<file path="src/rtl/panxi_ctrl_pkg.sv">
// Shared constants for the pipeline control block: hold codes, datapath width
// and FSM state encodings.
package panxi_ctrl_pkg;

  localparam int unsigned PANXI_DW   = 32;
  localparam int unsigned HOLD_WIDTH = 3;

  localparam logic [HOLD_WIDTH-1:0] HOLD_NONE = 3'd0;
  localparam logic [HOLD_WIDTH-1:0] HOLD_PC   = 3'd1;
  localparam logic [HOLD_WIDTH-1:0] HOLD_IF   = 3'd2;
  localparam logic [HOLD_WIDTH-1:0] HOLD_ID   = 3'd3;

  typedef enum logic [1:0] {
    StRun  = 2'd0,
    StPend = 2'd1,
    StHalt = 2'd2
  } panxi_state_e;

endpackage

</file>
<file path="src/rtl/panxi_ctrl.sv">
// Pipeline control: arbitrates redirect requests (interrupt over execute jump),
// defers a redirect while the bus arbiter or debug halt stalls the core, and
// produces the pipeline hold code.
// Optional feature: define PANXI_CTRL_TIMEOUT_EN to build the sticky bus-hold
// timeout detector; otherwise hold_timeout_xo is tied low.
module panxi_ctrl
  import panxi_ctrl_pkg::*;
#(
  parameter int unsigned TIMEOUT_CYC = 255
) (
  input  logic                  clk,
  input  logic                  rst,
  input  logic                  jmp_req_ex_xi,
  input  logic [PANXI_DW-1:0]   jmp_addr_ex_xi,
  input  logic                  hold_req_ex_xi,
  input  logic                  int_req_xi,
  input  logic [PANXI_DW-1:0]   int_addr_xi,
  input  logic                  hold_req_rib_xi,
  input  logic                  halt_req_jtag_xi,
  output logic                  jmp_en_xo,
  output logic [PANXI_DW-1:0]   jmp_addr_xo,
  output logic [HOLD_WIDTH-1:0] hold_flag_xo,
  output logic                  pend_xo,
  output logic                  halted_xo,
  output logic                  hold_timeout_xo
);

  panxi_state_e        state_q, state_d;
  logic                slot_vld_q, slot_vld_d;
  logic [PANXI_DW-1:0] slot_addr_q, slot_addr_d;
  logic                timeout_flag;

  // Interrupt wins; a simultaneous execute jump is dropped.
  logic                req_vld;
  logic [PANXI_DW-1:0] req_addr;
  assign req_vld  = int_req_xi | jmp_req_ex_xi;
  assign req_addr = int_req_xi ? int_addr_xi : jmp_addr_ex_xi;

  // State and pending-slot registers.
  always_ff @(posedge clk) begin
    if (rst) begin
      state_q     <= StRun;
      slot_vld_q  <= 1'b0;
      slot_addr_q <= '0;
    end else begin
      state_q     <= state_d;
      slot_vld_q  <= slot_vld_d;
      slot_addr_q <= slot_addr_d;
    end
  end

  // Next state, slot update, redirect issue and hold code.
  always_comb begin
    logic                issue;
    logic [PANXI_DW-1:0] issue_addr;
    state_d     = state_q;
    slot_vld_d  = slot_vld_q;
    slot_addr_d = slot_addr_q;
    issue       = 1'b0;
    issue_addr  = '0;

    unique case (state_q)
      StRun: begin
        if (halt_req_jtag_xi) begin
          // Keep a redirect arriving with the halt so it is not lost.
          state_d = StHalt;
          if (req_vld) begin
            slot_vld_d  = 1'b1;
            slot_addr_d = req_addr;
          end
        end else if (hold_req_rib_xi) begin
          if (req_vld) begin
            slot_vld_d  = 1'b1;
            slot_addr_d = req_addr;
            state_d     = StPend;
          end
        end else if (req_vld) begin
          issue      = 1'b1;
          issue_addr = req_addr;
        end
      end
      StPend: begin
        // Only an interrupt may replace the captured target.
        if (int_req_xi) begin
          slot_addr_d = int_addr_xi;
        end
        if (halt_req_jtag_xi) begin
          state_d = StHalt;
        end else if (!hold_req_rib_xi) begin
          issue      = 1'b1;
          issue_addr = slot_addr_d;
          slot_vld_d = 1'b0;
          state_d    = StRun;
        end
      end
      StHalt: begin
        if (int_req_xi) begin
          slot_vld_d  = 1'b1;
          slot_addr_d = int_addr_xi;
        end
        if (!halt_req_jtag_xi) begin
          state_d = slot_vld_d ? StPend : StRun;
        end
      end
      default: begin
        state_d    = StRun;
        slot_vld_d = 1'b0;
      end
    endcase

    jmp_en_xo       = issue;
    jmp_addr_xo     = issue ? issue_addr : '0;
    pend_xo         = slot_vld_q;
    halted_xo       = (state_q == StHalt);
    hold_timeout_xo = timeout_flag;

    if (halt_req_jtag_xi || (state_q == StHalt)) begin
      hold_flag_xo = HOLD_ID;
    end else if (hold_req_rib_xi) begin
      hold_flag_xo = HOLD_PC;
    end else if (issue) begin
      hold_flag_xo = HOLD_ID;
    end else if (hold_req_ex_xi) begin
      hold_flag_xo = HOLD_ID;
    end else begin
      hold_flag_xo = HOLD_NONE;
    end

    // Outputs are forced quiet while reset is applied, whatever the inputs.
    if (rst) begin
      jmp_en_xo       = 1'b0;
      jmp_addr_xo     = '0;
      hold_flag_xo    = HOLD_NONE;
      pend_xo         = 1'b0;
      halted_xo       = 1'b0;
      hold_timeout_xo = 1'b0;
    end
  end

`ifdef PANXI_CTRL_TIMEOUT_EN
  localparam logic [7:0] TimeoutThr = 8'(TIMEOUT_CYC);

  logic [7:0] to_cnt_q, to_cnt_d;
  logic       to_flag_q;

  // Saturating count of consecutive bus-hold cycles.
  always_comb begin
    to_cnt_d = 8'd0;
    if (hold_req_rib_xi) begin
      to_cnt_d = (to_cnt_q == 8'hFF) ? to_cnt_q : to_cnt_q + 8'd1;
    end
  end

  // Counter register and sticky timeout flag.
  always_ff @(posedge clk) begin
    if (rst) begin
      to_cnt_q  <= 8'd0;
      to_flag_q <= 1'b0;
    end else begin
      to_cnt_q <= to_cnt_d;
      if (to_cnt_d >= TimeoutThr) begin
        to_flag_q <= 1'b1;
      end
    end
  end

  assign timeout_flag = to_flag_q;
`else
  assign timeout_flag = 1'b0;
`endif

endmodule

</file>
<file path="config.mk">
export PLATFORM = ihp-sg13g2
export DESIGN_NAME = panxi_ctrl
export DESIGN_NICKNAME = d
export VERILOG_FILES = /design/src/rtl/panxi_ctrl_pkg.sv /design/src/rtl/panxi_ctrl.sv
export SDC_FILE = /design/constraint.sdc
export NUM_CORES = 1
export LEC_CHECK = 0
export BUFFER_PORTS_ARGS = -buffer_cell sg13g2_buf_1
export CAP_MARGIN = 5
export CORE_UTILIZATION = 45
export DETAILED_ROUTE_END_ITERATION = 8
export PLACE_DENSITY = 0.8
export SETUP_SLACK_MARGIN = 0.3
export SLEW_MARGIN = 20
export SYNTH_ARGS = -nofsm -noshare
export SYNTH_HDL_FRONTEND = slang
export SYNTH_SLANG_ARGS = --single-unit
</file>
<file path="constraint.sdc">
create_clock -name clk -period 1.5 [get_ports clk]
set_input_delay 0.15 -clock clk [delete_from_list [all_inputs] [get_ports clk]]
set_output_delay 0.15 -clock clk [all_outputs]
set_load 0.01 [all_outputs]
</file>
-- Word-level counts from Yosys, hierarchy flattened
Index checks and enable logic that the tools add are counted.
- register bits: 35
- input bits: 71
- logic and storage cells: 63
- equality and inequality tests: 8
- mux-type cells: 44
- bitwise logic cells: 1
- reduce and logical (&&, ||, !) cells: 7
- operator list (operator ; number):
    32-bit two-way mux ; 12
    32-bit one-hot mux with 2 select lines ; 2
    2-bit two-way mux ; 10
    1-bit two-way mux ; 16
    3-bit != test, second input constant ; 3
    2-bit != test, second input constant ; 3
    2-bit one-hot mux with 3 select lines ; 1
    4-bit AND reduction ; 1
    3-bit two-way mux ; 1
    1-bit one-hot mux with 3 select lines ; 1
    3-bit AND reduction ; 1
    2-bit by 1-bit == test with 1-bit output, second input constant ; 1
    2-bit == test, second input constant ; 1
    2-bit zero test ; 1
    1-bit one-hot mux with 2 select lines ; 1
    2-bit AND reduction ; 1
    2-bit nonzero test ; 1
    2-bit OR reduction ; 1
    1-bit logical OR ; 1
    1-bit bitwise OR ; 1

-- Depth between registers and ports, before layout
Gate-level depths: netlist (run 1).
- depth in word-level cells: 9
- depth in mapped cells: 7
- mapped depth without buffers: 4

-- Worst setup path after synthesis (run 1)
No wires, ideal clock.
- path type: reg2out
- start point: register state_q[0]
- end point: output port jmp_addr_xo[0]
- data arrival time: 808 ps
- setup slack: 542 ps
- cell stages (with the launch flop): 8
- buffers on the path: 3
- path through: dfrbpq_1 > or2_1 > buf_4 > nor3_2 > buf_4 > buf_8 > a22oi_1 > nor2_1
- longest elaborated chain between the ends: 4
- elaborated cells on any way between the ends: 6
- ends and longest elaborated chain (what ; RTL line ; text):
    start, declared ; panxi_ctrl.sv:28 ; panxi_state_e state_q, state_d;
    start signal, assigned ; panxi_ctrl.sv:42 ; state_q <= StRun;
    start signal, assigned ; panxi_ctrl.sv:46 ; state_q <= state_d;
    2-bit by 1-bit == test with 1-bit output or 2-bit zero test (tied branches) ; panxi_ctrl.sv:62 ; unique case (state_q)
    32-bit one-hot mux with 2 select lines or 1-bit one-hot mux with 2 select lines (tied branches) ; panxi_ctrl.sv:62 ;
    32-bit two-way mux * ; panxi_ctrl.sv:112 ; jmp_addr_xo = issue ? issue_addr : '0;
    32-bit two-way mux * ; panxi_ctrl.sv:130 ; if (rst) begin
    end, declared ; panxi_ctrl.sv:21 ; output logic [PANXI_DW-1:0] jmp_addr_xo,
Mark *: on every way between the ends. The rest lies on a longest branch, timed or not.

-- Worst setup path in the final report (run 1)
- start point: register state_q[1]
- end point: output port jmp_addr_xo[29]
The elaborated chain is that of the path after synthesis.

==> results of run 1 <==
-- state kept, by name, indices dropped and copies added (netlist names) --
register	flops
state_q	2
slot_addr_q	32
slot_vld_q	1
-- metal layers --
metal	vias to the layer above	routed length, microns	global-route usage (%)
Metal1	2183	-	-
Metal2	1995	9950	26.4
Metal3	202	6760	12.7
Metal4	0	1000	0.257
Metal5	-	0	0
-- cells by family (layout without fill, tap and decap cells) --
logic type | after synthesis | count (layout)
AND/OR/NAND/NOR | 153 | 153
AO/OA/AOI/OAI | 137 | 137
buffers and inverters | 97 | 263
multiplexers | 64 | 64
flip-flops | 35 | 35
other | 2 | 37
XOR/XNOR | 1 | 1
-- worst max path at each step --
| stage | to | depth (start not counted) | slack [ns] | from |
|---|---|---|---|---|
| 5_1_grt | jmp_addr_xo[2] | 7 | 0.02 | state_q[1] |
| 3_5_place_dp | jmp_addr_xo[22] | 8 | 0.08 | halt_req_jtag_xi |
| 6_report | jmp_addr_xo[29] | 7 | 0.11 | state_q[1] |
| 3_3_place_gp | jmp_addr_xo[22] | 8 | 0.19 | halt_req_jtag_xi |
| 2_1_floorplan | jmp_addr_xo[0] | 7 | 0.54 | state_q[0] |
| 4_1_cts | jmp_addr_xo[29] | 7 | 0.13 | state_q[1] |
-- worst max-delay path: stages (launching register included) --
cell,delay (ns)
dfrbpq_2,0.21
or2_2,0.17
nor3_2,0.15
buf_2,0.15
buf_8,0.09
a22oi_1,0.05
nor2_1,0.08
buf_2,0.11
-- where the power goes --
part	switching [mW]	internal (mW)	total (mW)
logic	0.373	0.335	0.708
clock network	0.229	0.230	0.459
registers	0.0477	1.37	1.42
total	0.650	1.93	2.58
-- layout make-up --
class	instances	area, sq um
fillers	843	6310
multi-input cells	355	4200
clock buffers	9	131
tie cells	37	269
repair buffers	215	1970
flip-flops and latches	35	1720
inverters	34	185
clock inverters	5	27.2
-- synth_stat cells (2+ instances only) --
| cell type | count |
|---|---|
| a21oi_1 | 4 |
| a21oi_2 | 31 |
| a221oi_1 | 33 |
| a22oi_1 | 33 |
| and2_1 | 3 |
| buf_1 | 19 |
| buf_2 | 21 |
| buf_4 | 15 |
| buf_8 | 8 |
| dfrbpq_1 | 35 |
| inv_1 | 34 |
| mux2_1 | 64 |
| nand3_1 | 32 |
| nor2_1 | 73 |
| nor2b_1 | 4 |
| nor3_1 | 3 |
| nor4_1 | 32 |
| o21ai_1 | 35 |
| or2_1 | 2 |
-- what timing repair did --
action / CTS / global route
endpoints found under the setup margin: 66 / 67
gates resized for setup: 77 / 22
pin swaps: 8 / 10
gates cloned: 0 / 0
hold endpoints to repair: 0 / 0
setup buffers: 9 / 3
==> run metrics, run 1 <==
run status=finished clean; Netlist Area Pre-Place=0.00680 sq mm; Worst Path Max Fanout=5; crit path kind=reg2out; # rows=32; Overflow after GRT=0; commonest non-fill, non-tap cell in the layout=buf_1; most frequent cells in the layout=buf_1, nor2_1, mux2_1, buf_2, inv_1; H-tree level count=3; CP Launch Type=flip-flop; hold buffers post-CTS=0; Post-DRT Antenna Nets=0; CTS Buffer Depth=2; share of layout cells above drive strength 1=19.7%; final worst-path cycle share=92.4%; max-fanout violation count=0; DRC viols=0; ys flop type=dfrbpq_1; unrepaired setup endpoints after global routing=yes; VDD IR max=between 7000 and 8000 uV; area leader, netlist=dfrbpq_1; top cell type's share of synthesized area=25.2%; Leakage=445 nW; CTS tree=built; PwrDens=304 mW/mm^2; worst r2r dst=slot_addr_q[31]; complex-gate fraction of the synthesized area=between 20% and 30%; die width=158 microns; clk slew on worst S/H paths=0.04 ns; post-synthesis xor/xnor area fraction=less than 1%; Placed Cells=664; Clock Sinks=35; io pins=110; Num CTS Buffers=9; count of final hold-check violations=0; Worst Hold Class=in2reg; final setup vio count=0; Worst R2R Start=state_q[1]; top area cells in the synthesized netlist=dfrbpq_1, mux2_1, nor2_1; via count of the first global-routing pass=4264; DR vias/cell=6.35; Post-Syn Instances=approximately 490; mean area per synthesized cell=13.9 sq um; Fmax=slightly above 700 MHz; Post-Route WL=17.7 mm; Final Wtd Congestion=0.528; sequential share of the synthesized area=25.2%; Root Driver=buf_4; hold_sp=halt_req_jtag_xi; CP required=1.35 ns; hold endpoint=state_q[1]; setup TNS=0 ns; first-pass GRT wire length=~28 mm; Tap Cells=0; setup ws final=0.115 ns; simple-gate portion of the synthesized area=19.4%; Setup crit end kind=output port; wire per inst=25.7 microns; synth unique cells=27; Overall Power=2.58 mW; Min Clock Period, post-route=1.39 ns; number of synthesis warnings=1; DR pass1 iterations=5; Reg2Reg Depth=7; largest net degree at the start of global routing=9; critical path arrival=1.24 ns; Starting Density=45.9%; clock skew=0.00366 ns; DIE AREA=between 0.02 and 0.025 sq mm; Max-Cap Viols=0; DP HPWL=roughly 14 mm; largest family of logic cells by synthesized area=compound AO/OA/AOI/OAI gates; clock latency at the later pin of the worst-skew pair=0.22 ns; Via Count=4380; core box area=0.0148 sq mm; Port Buf Inserts=107; Worst slew margin=between 90% and 100%; Final Core Density=~57%; GRT Util Overall=9.45%; Slew @ Worst Pin=about 0.23 ns; Cell Area, Placed=0.00789 sq mm; post-route cell area=about 0.0085 sq mm; Final Max Tran Viols=0; DR iter-0 viols=337; Die Height=158 microns; nets=758; register-to-register setup slack=0.27 ns; Min-Delay Path Depth=3; register bit total from synthesis=35; Area growth syn-to-layout=24.9%; Place WS=0.0784 ns; multiplexer share of the synthesized area=17.1%; n_diodes=0; initial antenna violation count=0; fin cells=690; WHS=0.178 ns
Power figures use the tool's default switching activity.
==> run 2, diff against run 1 <==
- CORE_UTILIZATION: 45 -> 35
- PLACE_DENSITY: 0.8 -> 0.67
==> run metrics, run 2 (synthesis gave the netlist of run 1 again) <==
DRC viols=0; # rows=36; Place WS=0.130 ns; DR iter-0 viols=311; initial antenna violation count=0; io pins=110; most frequent cells in the layout=buf_1, nor2_1, buf_2, mux2_1, inv_1; commonest non-fill, non-tap cell in the layout=buf_1; PwrDens=330 mW/mm^2; share of layout cells above drive strength 1=21.1%; most frequent CP cell=buf_16; CTS Buffer Depth=2; WHS=around 0.25 ns; slowest CP cell=or2_1; Top Registers=slot_addr_q x32, state_q x2, slot_vld_q x1; clock latency at the later pin of the worst-skew pair=0.17 ns; Multi-input gate area=0.00418 sq mm; final setup vio count=0; GRT Util Overall=7.87%; Overall Power=2.86 mW; DP HPWL=roughly 14 mm; die width=174 microns; FF+latch area=0.00172 sq mm; Crit path largest cell delay=approximately 0.20 ns; final worst-path cycle share=85.0%; CP required=1.35 ns; Largest register FFs=32; DIE AREA=0.0304 sq mm; largest net degree at the start of global routing=9; Min Clock Period, post-route=between 1 and 1.5 ns; core box area=0.0189 sq mm; critical path arrival=1.12 ns; Fmax=785 MHz; Starting Density=36.0%; Setup crit end kind=output port; Tap Cells=0; post-route cell area=0.00867 sq mm; unrepaired setup endpoints after global routing=yes; Post-DRT Antenna Nets=0; setup ws final=0.226 ns; Final Max Tran Viols=0; max-fanout violation count=0; CP Launch Type=input pin; Worst Hold Class=in2reg; Leakage=just under 700 nW; hold buffers post-CTS=0; Worst slew margin=approximately nine tenths; wire per inst=25.8 microns; fill count=roughly 1200; count of final hold-check violations=0; setup TNS=0 ns; clock skew=approximately 0.0028 ns; via count of the first global-routing pass=around 4300; Max-Cap Viols=0; DR pass1 iterations=4; Area growth syn-to-layout=27.5%; DR vias/cell=between 6 and 7; largest reg by FF count=slot_addr_q; Overflow after GRT=0; Post-Route WL=roughly 18 mm; nets=755; CTS tree=built; Cell Area, Placed=0.00789 sq mm; Num CTS Buffers=9; H-tree level count=3; Worst Path Max Fanout=8; n_diodes=0; worst path cell trace=buf_1, or2_1, nor3_2, buf_8, buf_16, buf_16, a22oi_1, nor2_1, buf_2; Root Driver=buf_8; run status=finished clean; VDD IR max=about 4500 uV; clk slew on worst S/H paths=0.03 ns; Clock Sinks=35; Slew @ Worst Pin=0.213 ns; Port Buf Inserts=roughly 110; first-pass GRT wire length=~28 mm; Die Height=approximately 170 microns; crit path kind=in2out; Via Count=~4300; Final Wtd Congestion=0.549
-- run 2: cell count changes in the layout (fill, tap and decap cells not counted), sizes merged --
cell and change:
buf -3
-- run 2: where the power goes --
part	internal, mW	switching (mW)
Clock	0.450	0.269
Sequential	1.37	0.0494
Combinational	0.349	0.369
Total	2.17	0.688
-- run 2: area by class of cell --
class	instances	share of cell area [%]
clock buffers	9	2.45
multi-input cells	355	48.3
repair buffers	212	23.9
flip-flops and latches	35	19.8
clock inverters	5	0.314
tie cells	37	3.10
inverters	34	2.14
-- run 2: worst max-delay path: cells and delay by family --
kind | cells | cell delay (ns)
AOI/OAI and AO/OA | 1 | 0.05
and+or+nand+nor | 3 | 0.43
buffers and inverters | 5 | 0.49
-- run 2: metrics by stage --
stage | instances | util, %
6_report | 687 | 45.9
5_1_grt | 687 | 45.9
4_1_cts | 684 | 45.4
3_5_place_dp | 662 | 41.8
3_3_place_gp | 662 | 41.8
2_1_floorplan | 524 | -
-- run 2: final timing paths --
check	from	endpoint	slack, ns	cells after the start
worst max-delay path	halt_req_jtag_xi	jmp_addr_xo[22]	0.23	9
worst min-delay path	halt_req_jtag_xi	state_q[1]	0.25	3
worst max register to register	state_q[1]	slot_addr_q[23]	0.32	7
worst min register to register	slot_addr_q[16]	slot_addr_q[16]	0.33	2
-- run 2: timing repair --
action	CTS	global route
setup endpoints to repair	63	62
gates resized for setup	77	27
cloned	0	0
setup buffers	8	3
pin swaps	8	17
-- run 2: routing by layer --
layer | track usage [%] | vias up | routed length [microns]
Metal5 | 0 | - | 0
Metal4 | 0 | 0 | 774
Metal3 | 11.4 | 138 | 7190
Metal2 | 21.2 | 1989 | 9740
Metal1 | - | 2172 | -
